[src/rtl/cpp_internal_bool_to_double_convert.sv]
`default_nettype none
// ============================================================================
// Module   : cpp_internal_bool_to_double_convert
// Brief    : Ramps a boolean level into an IEEE-754 double, one step per
//            update_in edge, over 2^RAMP_LOG2 steps between 0.0 and 1.0.
// Revision : 1.0 - initial release
// ============================================================================
module cpp_internal_bool_to_double_convert #(
  parameter int RAMP_LOG2 = 2
) (
  input  logic        clk,
  input  logic        reset,
  input  logic        in,
  input  logic        update_in,
  output logic [63:0] out,
  output logic        update_out,
  output logic        busy
);

  localparam int KW = RAMP_LOG2 + 1;
  localparam logic [KW-1:0] K_MAX = KW'(1) << RAMP_LOG2;

  typedef enum logic [1:0] {
    ST_LOW     = 2'd0,
    ST_RISING  = 2'd1,
    ST_HIGH    = 2'd2,
    ST_FALLING = 2'd3
  } state_t;

  state_t          state_q, state_d;
  logic [KW-1:0]   k_q, k_d;
  logic [63:0]     out_q, out_d;
  logic            busy_q, busy_d;
  logic            update_in_q, update_in_d;
  logic            upd_event;

  // k/2^RAMP_LOG2 is a dyadic fraction, so the double is exact: the leading
  // one becomes the hidden bit and the remaining bits of k fill the mantissa.
  function automatic logic [63:0] encode(input logic [KW-1:0] k);
    logic [63:0] kx;
    logic [51:0] mant;
    logic [10:0] expo;
    int          p;
    p = 0;
    for (int i = 0; i < KW; i++) begin
      if (k[i]) p = i;
    end
    kx   = 64'(k);
    mant = 52'(kx << (52 - p));
    expo = 11'(1023 + p - RAMP_LOG2);
    encode = (k == '0) ? 64'h0 : {1'b0, expo, mant};
  endfunction

  always_comb begin
    k_d         = k_q;
    state_d     = state_q;
    update_in_d = update_in;
    upd_event   = update_in ^ update_in_q;
    if (upd_event) begin
      if (in && (k_q != K_MAX)) begin
        k_d     = k_q + 1'b1;
        state_d = (k_d == K_MAX) ? ST_HIGH : ST_RISING;
      end else if (!in && (k_q != '0)) begin
        k_d     = k_q - 1'b1;
        state_d = (k_d == '0) ? ST_LOW : ST_FALLING;
      end
    end
    out_d  = encode(k_d);
    busy_d = (k_d != '0) && (k_d != K_MAX);
  end

  always_ff @(posedge clk or posedge reset) begin
    if (reset) begin
      state_q     <= ST_LOW;
      k_q         <= '0;
      out_q       <= 64'h0;
      busy_q      <= 1'b0;
      update_in_q <= 1'b0;
    end else begin
      state_q     <= state_d;
      k_q         <= k_d;
      out_q       <= out_d;
      busy_q      <= busy_d;
      update_in_q <= update_in_d;
    end
  end

  assign out        = out_q;
  assign busy       = busy_q;
  assign update_out = update_in_q;

endmodule
`default_nettype wire

[config.mk]
export PLATFORM = ihp-sg13g2
export DESIGN_NAME = cpp_internal_bool_to_double_convert
export DESIGN_NICKNAME = d
export VERILOG_FILES = /design/src/rtl/cpp_internal_bool_to_double_convert.sv
export SDC_FILE = /design/constraint.sdc
export NUM_CORES = 1
export LEC_CHECK = 0
export ABC_CLOCK_PERIOD_IN_PS = 1850
export BUFFER_PORTS_ARGS = -buffer_cell sg13g2_buf_2
export CORE_UTILIZATION = 38
export CTS_BUF_LIST = sg13g2_buf_8
export CTS_CLUSTER_SIZE = 4
export DETAILED_ROUTE_END_ITERATION = 16
export GPL_TIMING_DRIVEN = 0
export PLACE_DENSITY = 0.74
export SLEW_MARGIN = 0
export SYNTH_ARGS = -nofsm -noshare
export SYNTH_HDL_FRONTEND = slang
export SYNTH_SLANG_ARGS = --single-unit
[constraint.sdc]
create_clock -name clk -period 1.85 [get_ports clk]
set_clock_uncertainty 0.2 [all_clocks]
set_input_delay 0.185 -clock clk [delete_from_list [all_inputs] [get_ports clk]]
set_output_delay 0.185 -clock clk [all_outputs]
set_load 0.01 [all_outputs]
[ihp-sg13g2_excerpts/config.mk]
# Excerpt of ihp-sg13g2/config.mk
# The design's config.mk overrides what is set with ?=.
export DONT_USE_CELLS += \
sg13g2_lgcp_1 \
sg13g2_sighold \
sg13g2_slgcp_1 \
sg13g2_dfrbp_2
export CORE_MARGIN ?= 17.5
export PLACE_DENSITY ?= 0.65
export MIN_ROUTING_LAYER    ?= Metal2
export MAX_ROUTING_LAYER    ?= Metal5
[ihp-sg13g2_excerpts/tech.lef]
# Excerpt of ihp-sg13g2/lef/sg13g2_tech.lef
LAYER Metal1
  TYPE ROUTING ;
  DIRECTION HORIZONTAL ;
  PITCH 0.42 ;
  WIDTH 0.16 ;
END Metal1
LAYER Metal2
  TYPE ROUTING ;
  DIRECTION VERTICAL ;
  PITCH 0.48 ;
  WIDTH 0.20 ;
END Metal2
LAYER Metal3
  TYPE ROUTING ;
  DIRECTION HORIZONTAL ;
  PITCH 0.42 ;
  WIDTH 0.20 ;
END Metal3
LAYER Metal4
  TYPE ROUTING ;
  DIRECTION VERTICAL ;
  PITCH 0.48 ;
  WIDTH 0.20 ;
END Metal4
LAYER Metal5
  TYPE ROUTING ;
  DIRECTION HORIZONTAL ;
  PITCH 0.42 ;
  WIDTH 0.20 ;
END Metal5
# Excerpt of ihp-sg13g2/lef/sg13g2_stdcell.lef
SITE CoreSite
  CLASS CORE ;
  SIZE 0.48 BY 3.78 ;
END CoreSite
[ihp-sg13g2_excerpts/setRC.tcl]
# Excerpt of ihp-sg13g2/setRC.tcl
# kohm/um and pF/um, for estimates until the routed wires are extracted.
set_layer_rc -layer Metal2 -resistance 2.53519E-03 -capacitance 1.69121E-04
set_layer_rc -layer Metal3 -resistance 1.54329E-03 -capacitance 1.82832E-04
set_layer_rc -layer Metal4 -resistance 6.31424E-04 -capacitance 1.66454E-04
set_layer_rc -layer Metal5 -resistance 6.84051E-04 -capacitance 8.57431E-05
set_wire_rc -signal -resistance 2.07259E-03 -capacitance 1.73072E-04
set_wire_rc -clock -resistance 2.48603E-03 -capacitance 1.44812E-04
[ihp-sg13g2_excerpts/cells.lib]
/* Parts of the Liberty data used for synthesis and timing (excerpt, values as in the source). It
   holds, for a selection of cell families, the type with the most instances after synthesis (run
   1). Some cells of the worst setup path after layout (run 1) are included. Delay tables are given
   for some arcs of that path. Where several tables fit an arc's edges, the slowest sets its delay;
   tables that set no delay on this path are left out. The other tables are samples, cut to their
   first index points. Everything else is left out. */
/* ihp-sg13g2/lib/sg13g2_stdcell_typ_1p20V_25C.lib */
library (sg13g2_stdcell_typ_1p20V_25C) {
  delay_model : table_lookup;
  capacitive_load_unit (1,pf);
  leakage_power_unit : "1pW";
  time_unit : "1ns";
  voltage_unit : "1V";
  nom_temperature : 25;
  nom_voltage : 1.2;
  operating_conditions (sg13g2_stdcell_typ_1p20V_25C) {
    process : 1;
    temperature : 25;
    voltage : 1.2;
  }
  power_lut_template (POWER_7x7ds1) {
    variable_1 : input_transition_time;
    variable_2 : total_output_net_capacitance;
  }
  lu_table_template (TIMING_DELAY_7x7ds1) {
    variable_1 : input_net_transition;
    variable_2 : total_output_net_capacitance;
  }
  power_lut_template (passive_POWER_7x1ds1) {
    variable_1 : input_transition_time;
  }
  cell (sg13g2_and4_1) {
    area : 14.5152;
    pin (X) {
      direction : "output";
      function : "(A*B*C*D)";
      max_capacitance : 0.3;
      timing () {
        related_pin : "C";
        timing_sense : positive_unate;
        timing_type : combinational;
        cell_rise (TIMING_DELAY_7x7ds1) {
          index_1 ("0.0186, 0.0966, 0.174, 0.3294, 0.6408, 1.263, 2.5074");
          index_2 ("0.001, 0.0234, 0.039, 0.0648, 0.108, 0.18, 0.3");
          values ( \
            "0.135677, 0.218892, 0.264012, 0.336482, 0.456441, 0.65585, 0.988265", \
            "0.163985, 0.247489, 0.292928, 0.36531, 0.48539, 0.684994, 1.01794", \
            "0.185561, 0.270213, 0.315775, 0.388469, 0.508559, 0.708161, 1.04128", \
            "0.219531, 0.307341, 0.353256, 0.42628, 0.546785, 0.74646, 1.07889", \
            "0.270197, 0.363509, 0.410133, 0.483019, 0.603446, 0.803371, 1.13614", \
            "0.337828, 0.445484, 0.495133, 0.56716, 0.688023, 0.887675, 1.21953", \
            "0.431613, 0.562597, 0.6174, 0.694354, 0.817206, 1.01706, 1.35046" \
          );
        }
      }
    }
    pin (A) {
      direction : "input";
      capacitance : 0.00236977;
      rise_capacitance : 0.0023564;
      fall_capacitance : 0.00238314;
    }
    pin (B) {
      direction : "input";
      capacitance : 0.00249579;
      rise_capacitance : 0.00253026;
      fall_capacitance : 0.00246131;
    }
    pin (C) {
      direction : "input";
      capacitance : 0.00249119;
      rise_capacitance : 0.00253497;
      fall_capacitance : 0.00244741;
    }
    pin (D) {
      direction : "input";
      capacitance : 0.00249915;
      rise_capacitance : 0.00255237;
      fall_capacitance : 0.00244592;
    }
  }
  cell (sg13g2_buf_1) {
    area : 7.2576;
    cell_leakage_power : 110.317;
    pin (X) {
      direction : "output";
      function : "A";
      max_capacitance : 0.3;
      internal_power () {
        related_pin : "A";
        rise_power (POWER_7x7ds1) {
          index_1 ("0.0186, 0.0966");
          index_2 ("0.001, 0.0234, 0.039");
          values ( \
            "0.00571442, 0.00612442, 0.00611389", \
            "0.00544305, 0.00577911, 0.00585591" \
          );
        }
      }
    }
    pin (A) {
      direction : "input";
      capacitance : 0.00226339;
      rise_capacitance : 0.00229273;
      fall_capacitance : 0.00223405;
    }
  }
  cell (sg13g2_buf_2) {
    area : 9.072;
    pin (X) {
      direction : "output";
      function : "A";
      max_capacitance : 0.6;
      timing () {
        related_pin : "A";
        timing_sense : positive_unate;
        timing_type : combinational;
        cell_rise (TIMING_DELAY_7x7ds1) {
          index_1 ("0.0186, 0.0966, 0.174, 0.3294, 0.6408, 1.263, 2.5074");
          index_2 ("0.001, 0.0468, 0.078, 0.1296, 0.216, 0.36, 0.6");
          values ( \
            "0.0560683, 0.126202, 0.169967, 0.241918, 0.362315, 0.562233, 0.895548", \
            "0.0935084, 0.164723, 0.20844, 0.280341, 0.400506, 0.601202, 0.934418", \
            "0.117733, 0.190429, 0.234213, 0.306203, 0.42641, 0.626761, 0.960431", \
            "0.152792, 0.229717, 0.272788, 0.344359, 0.46425, 0.664215, 0.997503", \
            "0.200937, 0.287749, 0.330368, 0.401223, 0.520785, 0.719891, 1.05289", \
            "0.26609, 0.368462, 0.411913, 0.48229, 0.601108, 0.800279, 1.13212", \
            "0.354724, 0.48041, 0.528316, 0.600564, 0.719995, 0.917843, 1.24889" \
          );
        }
      }
    }
    pin (A) {
      direction : "input";
      capacitance : 0.00261926;
      rise_capacitance : 0.002663;
      fall_capacitance : 0.00257552;
    }
  }
  cell (sg13g2_dfrbpq_1) {
    area : 48.9888;
    cell_leakage_power : 510.516;
    pin (Q) {
      direction : "output";
      function : "IQ";
      max_capacitance : 0.3;
    }
    pin (CLK) {
      direction : "input";
      capacitance : 0.00276968;
      rise_capacitance : 0.00296935;
      fall_capacitance : 0.00253673;
      internal_power () {
        rise_power (passive_POWER_7x1ds1) {
          index_1 ("0.0186, 0.0966");
          values ( \
            "0.0110468, 0.0106605" \
          );
        }
      }
    }
    pin (D) {
      direction : "input";
      capacitance : 0.00141962;
      rise_capacitance : 0.00140953;
      fall_capacitance : 0.00142972;
    }
    pin (RESET_B) {
      direction : "input";
      capacitance : 0.00508666;
      rise_capacitance : 0.00509659;
      fall_capacitance : 0.00507838;
    }
    ff (IQ,IQN) {
      clear : "RESET_B'";
      clocked_on : "CLK";
      next_state : "D";
    }
  }
  cell (sg13g2_nor2_1) {
    area : 7.2576;
    cell_leakage_power : 82.9235;
    pin (Y) {
      direction : "output";
      function : "!(A+B)";
      max_capacitance : 0.3;
    }
    pin (A) {
      direction : "input";
      capacitance : 0.00304068;
      rise_capacitance : 0.00301218;
      fall_capacitance : 0.00306918;
    }
    pin (B) {
      direction : "input";
      capacitance : 0.00291906;
      rise_capacitance : 0.00299277;
      fall_capacitance : 0.00284534;
    }
  }
  cell (sg13g2_xor2_1) {
    area : 14.5152;
    pin (X) {
      direction : "output";
      function : "(A^B)";
      max_capacitance : 0.3;
      timing () {
        related_pin : "A";
        timing_sense : positive_unate;
        timing_type : combinational;
        when : "!B";
        cell_rise (TIMING_DELAY_7x7ds1) {
          index_1 ("0.0186, 0.0966, 0.174, 0.3294, 0.6408, 1.263, 2.5074");
          index_2 ("0.001, 0.0234, 0.039, 0.0648, 0.108, 0.18, 0.3");
          values ( \
            "0.0718354, 0.20564, 0.296091, 0.445045, 0.694123, 1.10901, 1.8009", \
            "0.108702, 0.241829, 0.332504, 0.481608, 0.731002, 1.14627, 1.83807", \
            "0.133612, 0.266107, 0.356604, 0.505868, 0.755481, 1.17018, 1.86198", \
            "0.170334, 0.302101, 0.392365, 0.541445, 0.790967, 1.2063, 1.8977", \
            "0.222817, 0.356297, 0.446345, 0.594935, 0.844276, 1.25952, 1.95092", \
            "0.293503, 0.432867, 0.521934, 0.669898, 0.91868, 1.33356, 2.0253", \
            "0.387629, 0.541088, 0.629822, 0.776436, 1.02483, 1.43892, 2.13028" \
          );
        }
      }
    }
    pin (A) {
      direction : "input";
      capacitance : 0.00574527;
      rise_capacitance : 0.00581365;
      fall_capacitance : 0.00567688;
    }
    pin (B) {
      direction : "input";
      capacitance : 0.00513561;
      rise_capacitance : 0.00521677;
      fall_capacitance : 0.00505445;
    }
  }
}
# The excerpt's cells in the synthesized netlist (run 1)
# synth_cells_by_type
lib_cell	count	area_um2
buf_1	60	435.5
dfrbpq_1	10	489.9
nor2_1	10	72.6
xor2_1	4	58.1
and4_1	1	14.5
buf_2	1	9.1
other types (13)	41	410.0
all cells	127	1489.5

# Worst setup path after layout (run 1), arc by arc
# With extracted wires. A load is pins plus wire; the timer also models wire resistance, so a delay can differ from the table's value at that load.
# layout_launch
kind	input-to-reg
port_arrival_ns	0.1850
# layout_path_arcs
lib_cell	pins	edges	input_wire_delay_ns	input_transition_ns	fanout	output_load_pF	arc_delay_ns	t_out_ns
dlygate4sd3_1	A->X	rise->rise	0.0000	0.0001	1	0.0056	0.3514	0.5364
buf_2	A->X	rise->rise	0.0001	0.0435	3	0.0152	0.0898	0.6263
xor2_1	A->X	rise->rise	0.0001	0.0418	3	0.0190	0.1899	0.8162
buf_8	A->X	rise->rise	0.0001	0.1789	3	0.0155	0.1253	0.9416
buf_1	A->X	rise->rise	0.0001	0.0290	8	0.0364	0.1559	1.0976
and4_1	C->X	rise->rise	0.0007	0.1538	3	0.0125	0.2232	1.3215
a221oi_1	C1->Y	rise->fall	0.0001	0.0750	1	0.0033	0.0502	1.3718
# layout_path_end
arrival_ns	1.3718
required_ns	1.6383
setup_slack_ns	0.2664

==> results of run 1 <==
==> power breakdown <==
group          switching [mW]  internal (mW)
logic                   0.226          0.203
clock network          0.0483          0.119
registers              0.0257          0.392
==> registers in the layout, indices dropped and copies added, names as in the netlist <==
| register | count |
|---|---|
| k_q | 3 |
| busy | 1 |
| update_out | 1 |
| out | 5 |
==> worst max-delay path, delay by kind of cell <==
| family | cells | cell delay (ns) |
|---|---|---|
| AOI/OAI and AO/OA | 1 | 0.05 |
| buffers and inverters | 4 | 0.73 |
| and+or+nand+nor | 1 | 0.22 |
| xor gates and xnor gates | 1 | 0.19 |
==> worst max path at each step <==
| stage | startpoint | to | slack, ns |
|---|---|---|---|
| finish | update_in | out[53] | 0.27 |
| global route | update_in | out[53] | 0.18 |
| CTS | update_in | out[53] | 0.29 |
| detailed placement | update_in | out[53] | 0.52 |
| global placement | update_in | out[53] | 0.72 |
| floorplan | update_out | out[53] | 0.79 |
==> layout make-up <==
class,count,area [µm²]
clock buffers,3,70.8
fillers,211,1620
flip-flops and latches,10,490
tie cells,52,377
plain buffers,64,515
multi-input cells,48,455
inverters,4,21.8
repair buffers,22,198
==> cell families after synthesis <==
logic type / after synthesis / synth area share (%)
AOI/OAI and AO/OA: 19 / 12.5
xor gates and xnor gates: 5 / 4.87
buffers and inverters: 68 / 36.1
DFF: 10 / 32.9
other: 1 / 0.487
and+or+nand+nor: 24 / 13.2
==> through the flow <==
stage          setup WS [ns]  cell area, µm²  total power, mW
6_report               0.266            2130             1.01
5_1_grt                0.180            2130             1.08
4_1_cts                0.289            2130             1.01
3_5_place_dp           0.516            2040            0.840
3_3_place_gp           0.723            2000            0.817
2_1_floorplan          0.794            1860            0.698
==> Yosys cell counts (all sizes together) <==
library cell	count	area share (%)
xnor2	1	0.97
tielo	1	0.49
a221oi	2	1.9
and4	1	0.97
inv	4	1.5
nand2	5	2.4
and2	2	1.2
nor2b	2	1.2
nor3	2	1.2
buf	64	35
o21ai	8	4.9
nand2b	2	1.2
a22oi	2	1.5
nor2	10	4.9
xor2	4	3.9
dfrbpq	10	33
a21oi	7	4.3
==> routing by layer <==
layer   up-vias  global-route usage (%)
Metal4        0                       0
Metal2      304                    13.3
Metal5        -                       0
Metal3       19                    7.93
Metal1      454                       -
==> what timing repair did <==
action	4_1_cts	5_1_grt
endpoints found under the hold margin	1	0
hold buffers	1	0
resized for setup	0	0
setup endpoints to repair	0	0
==> flow_summary_export.csv, run 1 <==
group,metric,value,unit
run_status,run_status,"finished clean",
route,dr.pass1.iters,4,
hold_path,min_path_type,"in -> reg",
place,placedCellCount,199,
power,peakVddDrop,1470,µV
cts,htreeDepth,1,
synth,synth_warnings,1,
grt,overflow,0,
floorplanning,dieArea,9530,µm²
critical_path,slowest_delay,0.35,ns
finish,utilization,56.8,%
cts,cts-root-buf,"buf_8",
route,route.top_layer_used,"Metal4",
synth,synth-seq-cells,10,
finish,nets,209,
floorplanning,initial_utilization,39.8,%
timing,final.setup.tns,0,ns
cts,clkSinkCount,10,
critical_path,r2r_slack,0.55,ns
cts,cts_tree,"built",
critical_path,critPathKind,"in -> reg",
route,drt_iter0_markers,61,
critical_path,critPathArrivalTime,1.37,ns
finish,layout_commonest_cell,"buf_1",
cts,cts_setup_buffers,0,
synth,syn_inst,127,
critical_path,start_kind,"input pin",
synth,seq_area_frac_synth,32.9,%
synth,post_synth_num_cell_types,19,
synth,avgSynthCellArea,11.7,µm²
cts,clkTransAtPathRegs,0.02,ns
route,via_count,777,
critical_path,cp_max_fo,8,
critical_path,r2r_end,"out[53]",
floorplanning,chipWidth,97.6,µm
synth,syn-cell-area,1490,µm²
finish,drive_above_1_share,11.3,%
timing,fin_crit,1.58,ns
grt,antenna_found_initial,0,
critical_path,rr_worst_depth,5,
grt,grt_max_degree,9,
place,dp_hpwl,3.01,mm
finish,diodes,0,
power,power_leakage,114,nW
timing,worst_hold_slack,0.0557,ns
route,drtAntennaViolNets,0,
route,wl_metal2,1.76,mm
grt,grt_pass1_vias,781,
floorplanning,num_tap_cells,0,
flow_run,maxCapViolations,0,
timing,final-hold-violation-count,0,
floorplanning,die-height,97.6,µm
timing,setup_viol,0,
finish,area_delta_synth_final,42.9,%
route,drt-total-wl,3.44,mm
route,routed_via_density,3.83,
timing,maxSlewViolCount,0,
finish,finalNonFillerCells,203,
hold_path,min_delay_path_depth,3,
place,io_buffers,16,
power,powerDensity,476,nW/µm²
route,wl_per_cell,16.9,µm
route,metal3RoutedLength,1.62,mm
cts,clockBufferDepth,2,
critical_path,worstReg2RegStart,"update_out",
timing,slew_headroom,90.9,%
critical_path,cp_slowest_cell,"dlygate4sd3_1",
finish,layout_common_cells,"65 x buf_1, 52 x tielo, 17 x buf_2, 10 x nor2_1, 10 x dfrbpq_1",
critical_path,path_cells,"dlygate4sd3_1, buf_2, xor2_1, buf_8, buf_1, and4_1, a221oi_1",
critical_path,crit_required,1.64,ns
hold_path,hp-start,"in",
grt,grt_pass1_wl,5.26,mm
floorplanning,ios,70,
route,routed-wl-metal4,55,µm
timing,worst_pin_slew,0.227,ns
floorplanning,core,3740,µm²
hold_path,holdPathEnd,"out[53]",
timing,drv_fanout,0,
grt,grtUsageTotal,5.13,%
cts,worstSkewPairLatency,0.12,ns
route,drc,0,
timing,min_period_over_period,85.6,%
place,place.gp.congestion,0.541,
critical_path,end_kind,"register",
floorplanning,rows,16,
timing,timing.fmax,631,MHz
timing,rsz0062_at_grt,"false",
cts,cts_buffers,3,
No activity file was read; power rests on OpenSTA's default activity.
==> run 2: changes to the inputs <==
--- a/config.mk
+++ b/config.mk
@@ -6,13 +6,12 @@
 export NUM_CORES = 1
 export LEC_CHECK = 0
 export ABC_CLOCK_PERIOD_IN_PS = 1850
-export BUFFER_PORTS_ARGS = -buffer_cell sg13g2_buf_2
 export CORE_UTILIZATION = 38
 export CTS_BUF_LIST = sg13g2_buf_8
 export CTS_CLUSTER_SIZE = 4
 export DETAILED_ROUTE_END_ITERATION = 16
+export DONT_BUFFER_PORTS = 1
 export GPL_TIMING_DRIVEN = 0
-export PLACE_DENSITY = 0.74
 export SLEW_MARGIN = 0
 export SYNTH_ARGS = -nofsm -noshare
 export SYNTH_HDL_FRONTEND = slang
==> run 2 against run 1 <==
  * Critical path depth fell by 2
  * Core utilization fell by 3.9 points
  * Final cell count fell by 7.9%
  * Combinational power fell by 21%
  * Sequential share of layout area rose by 1.7 points
  * Register-to-register slack barely moved
  * Critical path type is now reg -> reg
  * Critical endpoint unchanged
  * Largest cell class unchanged
  * Largest power group is now registers
==> flow_summary_export.csv, run 2 (synthesis gave the netlist of run 1 again) <==
group,metric,value,unit
power,p_sw_share,30.4,%
critical_path,crit_required,1.64,ns
place,dp_hpwl,2.89,mm
cts,cts_tree,"built",
grt,antenna_found_initial,0,
critical_path,slowest_delay,0.23,ns
critical_path,cp_max_fo,8,
grt,grt_pass1_vias,717,
critical_path,critPathArrivalTime,1.10,ns
place,place.gp.congestion,0.544,
timing,fin_crit,1.31,ns
critical_path,r2r_slack,0.54,ns
finish,diodes,0,
cts,clkSinkCount,10,
timing,min_period_over_period,71.0,%
power,power_switching,0.287,mW
finish,drive_above_1_share,3.74,%
power,power_leakage,117,nW
critical_path,critPathKind,"reg -> reg",
power,powerDensity,476,nW/µm²
power,peakVddDrop,1440,µV
finish,regArea,490,µm²
route,dr.pass1.iters,4,
floorplanning,dieArea,9530,µm²
timing,rsz0062_at_grt,"false",
route,drt-total-wl,3.33,mm
grt,grt_pass1_wl,4.98,mm
floorplanning,die-height,97.6,µm
finish,final_area,1980,µm²
route,routed_via_density,3.87,
place,placed_cell_area,1900,µm²
timing,drv_fanout,0,
power,seq_power_share,46.0,%
cts,htreeDepth,1,
floorplanning,ios,70,
cts,cts-root-buf,"buf_8",
route,via_count,723,
power,power_frac_clock,18.2,%
floorplanning,num_tap_cells,0,
cts,cts_buffers,3,
cts,clockBufferDepth,2,
timing,setup_viol,0,
timing,slew_headroom,90.5,%
power,p_int,0.657,mW
finish,largest_reg_flops,5,
route,drt_iter0_markers,117,
route,drc,0,
timing,final.setup.tns,0,ns
finish,multi_input_area,455,µm²
finish,layout_common_cells,"65 x buf_1, 52 x tielo, 10 x nor2_1, 10 x dfrbpq_1, 8 x o21ai_1",
critical_path,start_kind,"register",
finish,area_delta_synth_final,33.1,%
hold_path,min_path_type,"in -> async",
cts,clkTransAtPathRegs,0.02,ns
route,wl_per_cell,17.8,µm
finish,layout_commonest_cell,"buf_1",
finish,nets,193,
place,io_buffers,0,
critical_path,path_cells,"xor2_1, buf_8, buf_1, and4_1, a221oi_1",
cts,cts_setup_buffers,0,
timing,maxSlewViolCount,0,
flow_run,maxCapViolations,0,
critical_path,end_kind,"register",
timing,final-hold-violation-count,0,
timing,timing.fmax,761,MHz
floorplanning,chipWidth,97.6,µm
finish,fillers,232,
run_status,run_status,"finished clean",
floorplanning,core,3740,µm²
grt,grt_max_degree,9,
floorplanning,initial_utilization,39.8,%
timing,worst_pin_slew,0.238,ns
cts,worstSkewPairLatency,0.12,ns
grt,overflow,0,
power,pwr-share-comb,35.9,%
floorplanning,rows,16,
route,drtAntennaViolNets,0,
grt,grtUsageTotal,4.84,%
critical_path,rr_worst_depth,5,
critical_path,cp_slowest_cell,"dfrbpq_1",
-- run 2: cell count changes in the layout (fill, tap and decap cells not counted) --
cell   delta
buf_2    -16
-- run 2: power groups by stage --
stage | Sequential [mW] | Combinational [mW] | Clock, mW
finish | 0.434 | 0.338 | 0.171
floorplan | 0.426 | 0.272 | 0
global placement | 0.434 | 0.310 | 0
global route | 0.440 | 0.377 | 0.184
detailed placement | 0.437 | 0.325 | 0
CTS | 0.435 | 0.328 | 0.175
-- run 2: repair_timing --
item / in CTS / in global routing
gates resized for setup: 0 / 0
hold buffers: 1 / 0
endpoints found under the hold margin: 1 / 0
-- run 2: worst paths after layout --
check / start / to
max: update_out / out[53]
min: reset / out[53]
max reg2reg: update_out / out[53]
min reg2reg: k_q[2] / k_q[2]
max in group asynchronous: reset / k_q[2]
min in group clk: in / out[53]
-- run 2: cell type report --
cell class / count / share of cell area [%]
plain buffers: 64 / 26.0
clock buffers: 3 / 3.57
inverters: 4 / 1.10
multi-input cells: 48 / 23.0
flip-flops and latches: 10 / 24.7
tie cells: 52 / 19.0
repair buffers: 6 / 2.65
-- run 2: worst max-delay path: cells and delay by family (launching register included) --
| family | cells | cell delay, ns |
|---|---|---|
| compound gates | 1 | 0.05 |
| buf+inv | 2 | 0.28 |
| xor+xnor | 1 | 0.21 |
| flops | 1 | 0.23 |
| simple gates | 1 | 0.22 |
-- run 2: layer usage --
layer | track usage [%] | share of wire, % | vias up | routed length (µm)
Metal2 | 13.1 | 53 | 293 | 1780
Metal3 | 7.07 | 45 | 10 | 1510
Metal4 | 0 | 1.0 | 0 | 34
Metal1 | - | - | 420 | -
Metal5 | 0 | 0 | - | 0
-- run 2: metrics by stage --
stage	power, mW	util [%]	hold WS (ns)	cells	worst slack, ns
global placement	0.744	49.7	0.0182	178	0.731
global route	1.00	53.0	0.0443	187	0.459
CTS	0.938	53.0	0.0429	187	0.526
detailed placement	0.763	50.6	0.0181	183	0.543
floorplan	0.698	-	0.0172	178	0.794
finish	0.943	53.0	0.0465	187	0.537
==> run 3: changes to the inputs <==
--- a/config.mk
+++ b/config.mk
@@ -5,11 +5,13 @@
 export SDC_FILE = /design/constraint.sdc
 export NUM_CORES = 1
 export LEC_CHECK = 0
-export ABC_CLOCK_PERIOD_IN_PS = 1850
-export CORE_UTILIZATION = 38
+export ABC_AREA = 1
+export ABC_CLOCK_PERIOD_IN_PS = 1200
+export CORE_AREA = 18 18 81 84
 export CTS_BUF_LIST = sg13g2_buf_8
 export CTS_CLUSTER_SIZE = 4
 export DETAILED_ROUTE_END_ITERATION = 16
+export DIE_AREA = 0 0 99 102
 export DONT_BUFFER_PORTS = 1
 export GPL_TIMING_DRIVEN = 0
 export SLEW_MARGIN = 0
==> constraint.sdc (replaced) <==
create_clock -name clk -period 1.2 [get_ports clk]
set_clock_uncertainty 0.2 [all_clocks]
set_input_delay 0.12 -clock clk [delete_from_list [all_inputs] [get_ports clk]]
set_output_delay 0.12 -clock clk [all_outputs]
set_load 0.01 [all_outputs]
==> run 3 against run 2 <==
  * Synthesized cell count fell by 13%
  * Worst setup slack worse by 0.42 ns
  * Sequential cell count is the same
  * Register-to-register slack got worse by 0.42 ns
  * Core utilization shrank 9.3 points
  * Via count down 24%
  * First-iteration DRC count shrank 65%
  * Highest routed layer unchanged
==> flow_summary_export.csv, run 3 <==
group,metric,value,unit
run_status,run_status,"finished clean",
grt,antenna_found_initial,0,
route,via_count,553,
finish,finalNonFillerCells,168,
floorplanning,initial_utilization,31.7,%
grt,grt_pass1_wl,4.14,mm
timing,timing.fmax,925,MHz
grt,overflow,0,
cts,cts_buffers,3,
cts,worstSkewPairLatency,0.12,ns
finish,drive_above_1_share,4.17,%
floorplanning,chipWidth,99,µm
finish,largest_reg_flops,5,
floorplanning,core,4010,µm²
route,routed_via_density,3.29,
floorplanning,dieArea,10100,µm²
power,powerDensity,806,nW/µm²
flow_run,maxCapViolations,0,
route,drtAntennaViolNets,0,
finish,nets,174,
synth,post_synth_num_cell_types,15,
synth,seq_area_frac_synth,38.6,%
synth,synth_warnings,1,
cts,clockBufferDepth,2,
synth,synth_flop_cell,"dfrbpq_1",
power,power_leakage,148,nW
timing,setup_viol,0,
cts,cts_resized,0,
power,pwr-share-comb,29.6,%
critical_path,critPathKind,"reg -> reg",
timing,final.setup.tns,0,ns
cts,clkSinkCount,10,
route,drc,0,
timing,final-hold-violation-count,0,
cts,clkTransAtPathRegs,0.02,ns
place,io_buffers,0,
finish,final_area,1750,µm²
place,placed_cell_area,1650,µm²
power,p_int,0.985,mW
place,place.gp.congestion,0.514,
route,wl_per_cell,16.8,µm
route,drt_iter0_markers,41,
critical_path,cp_max_fo,6,
place,placedCellCount,163,
critical_path,path_buf_inv,0,
finish,layout_common_cells,"60 x buf_1, 52 x tielo, 16 x nand2_1, 10 x dfrbpq_1",
hold_path,min_path_type,"in -> reg",
floorplanning,ios,70,
finish,area_delta_synth_final,37.9,%
power,peakVddDrop,4940,µV
synth,synth_top_area_share,38.6,%
route,dr.pass1.iters,4,
route,drt-total-wl,2.82,mm
power,power_switching,0.426,mW
timing,worst_pin_slew,0.205,ns
floorplanning,die-height,102,µm
grt,grtUsageTotal,4.01,%
critical_path,critPathTopFamily,"simple AND/OR/NAND/NOR gates",
critical_path,crit_required,1.00,ns
timing,maxSlewViolCount,0,
critical_path,cp_slowest_cell,"dfrbpq_1",
cts,cts_tree,"built",
critical_path,start_kind,"register",
timing,slew_headroom,91.8,%
floorplanning,num_tap_cells,0,
finish,diodes,0,
synth,synthTopCellsByArea,"dfrbpq_1 39%, buf_1 34%, nand2_1 9.1%, nand3_1 3.6%, xnor2_1 2.3%",
power,p_sw_share,30.2,%
critical_path,critPathArrivalTime,0.88,ns
synth,synth-seq-cells,10,
timing,drv_fanout,0,
cts,htreeDepth,1,
timing,rsz0062_at_grt,"false",
synth,syn_inst,111,
synth,avgSynthCellArea,11.4,µm²
power,seq_power_share,52.1,%
critical_path,end_kind,"register",
timing,min_period_over_period,90.1,%
grt,grt_max_degree,9,
synth,syn-cell-area,1270,µm²
cts,cts_hold_buffers,2,
synth,synthTopCellsByCount,"59 x buf_1, 16 x nand2_1, 10 x dfrbpq_1",
cts,cts-root-buf,"buf_8",
power,power_frac_clock,18.2,%
cts,cts_setup_buffers,0,
floorplanning,rows,17,
synth,synth_top_cell_by_area,"dfrbpq_1",
timing,fin_crit,1.08,ns
critical_path,slowest_delay,0.22,ns
critical_path,cp_common_cell,"nand2_1",
synth,synth_most_common_cell,"buf_1",
grt,grt_pass1_vias,558,
critical_path,path_cells,"xor2_1, nor2b_1, nand2_1, nand2_2, nand2_1, nand2_1",
critical_path,r2r_slack,0.12,ns
place,dp_hpwl,2.61,mm
finish,layout_commonest_cell,"buf_1",
-- run 3: cell types whose count changed in the layout (fill, tap and decap cells not counted), moves of 3 or more --
cell / previous run / this run
o21ai_1: 8 / 0
nor2_1: 10 / 3
a21oi_1: 7 / 1
nand3_1: 0 / 5
buf_8: 6 / 3
nand2_1: 5 / 16
buf_1: 65 / 60
xor2_1: 4 / 1
-- run 3: worst reg2reg max path, delay by kind of cell (launching register included) --
family | cells | stage delay, ns
simple gates | 5 | 0.35
flops | 1 | 0.22
xor+xnor | 1 | 0.18
-- run 3: cell families (layout without fill, tap and decap cells) --
family	Yosys count	count (layout)	share of synthesized area (%)
buffers and inverters	64	70	35.9
AND/OR/NAND/NOR	32	32	20.9
flip-flops	10	10	38.6
XOR/XNOR	3	3	3.43
other	1	52	0.571
AO/OA/AOI/OAI	1	1	0.714
-- run 3: final cells by class --
type                            count  area, µm²
Tie cell                           52        377
Fill cell                         256       2260
Sequential cell                    10        490
Buffer                             59        428
Inverter                            5       27.2
Multi-Input combinational cell     36        318
Clock buffer                        3       70.8
Timing Repair Buffer                3       39.9
-- run 3: per-layer routing --
layer   global-route usage (%)  wire [µm]  up-vias
Metal1                       -          -      347
Metal2                    10.8       1590      190
Metal3                    5.61       1150       16
Metal4                   0.141         76        0
Metal5                       0          0        -
-- run 3: through the flow --
step           utilization (%)  hold WS (ns)  setup slack [ns]  power [mW]
6_report                  43.7        0.0462             0.119        1.41
5_1_grt                   43.7        0.0757            0.0188        1.51
4_1_cts                   43.7        0.0437             0.113        1.41
3_5_place_dp              41.1       -0.0466             0.114        1.15
3_3_place_gp              40.9       -0.0468             0.149        1.12
2_1_floorplan                -       -0.0478             0.224        1.05
-- run 3: worst paths after layout --
| path | cells past startpoint | end | from |
|---|---|---|---|
| min in group asynchronous | 2 | out[54] | reset |
| worst min-delay path | 3 | k_q[0] | in |
| worst min register to register | 2 | k_q[0] | k_q[0] |
| max in group asynchronous | 3 | update_out | reset |
| worst max-delay path | 6 | out[52] | update_out |
| worst max register to register | 6 | out[52] | update_out |
-- run 3: power by group through the flow --
stage / registers, mW / logic, mW / clock network, mW
global placement: 0.739 / 0.386 / 0
global route: 0.753 / 0.481 / 0.280
detailed placement: 0.743 / 0.405 / 0
finish: 0.736 / 0.418 / 0.257
floorplan: 0.716 / 0.339 / 0
CTS: 0.741 / 0.408 / 0.263
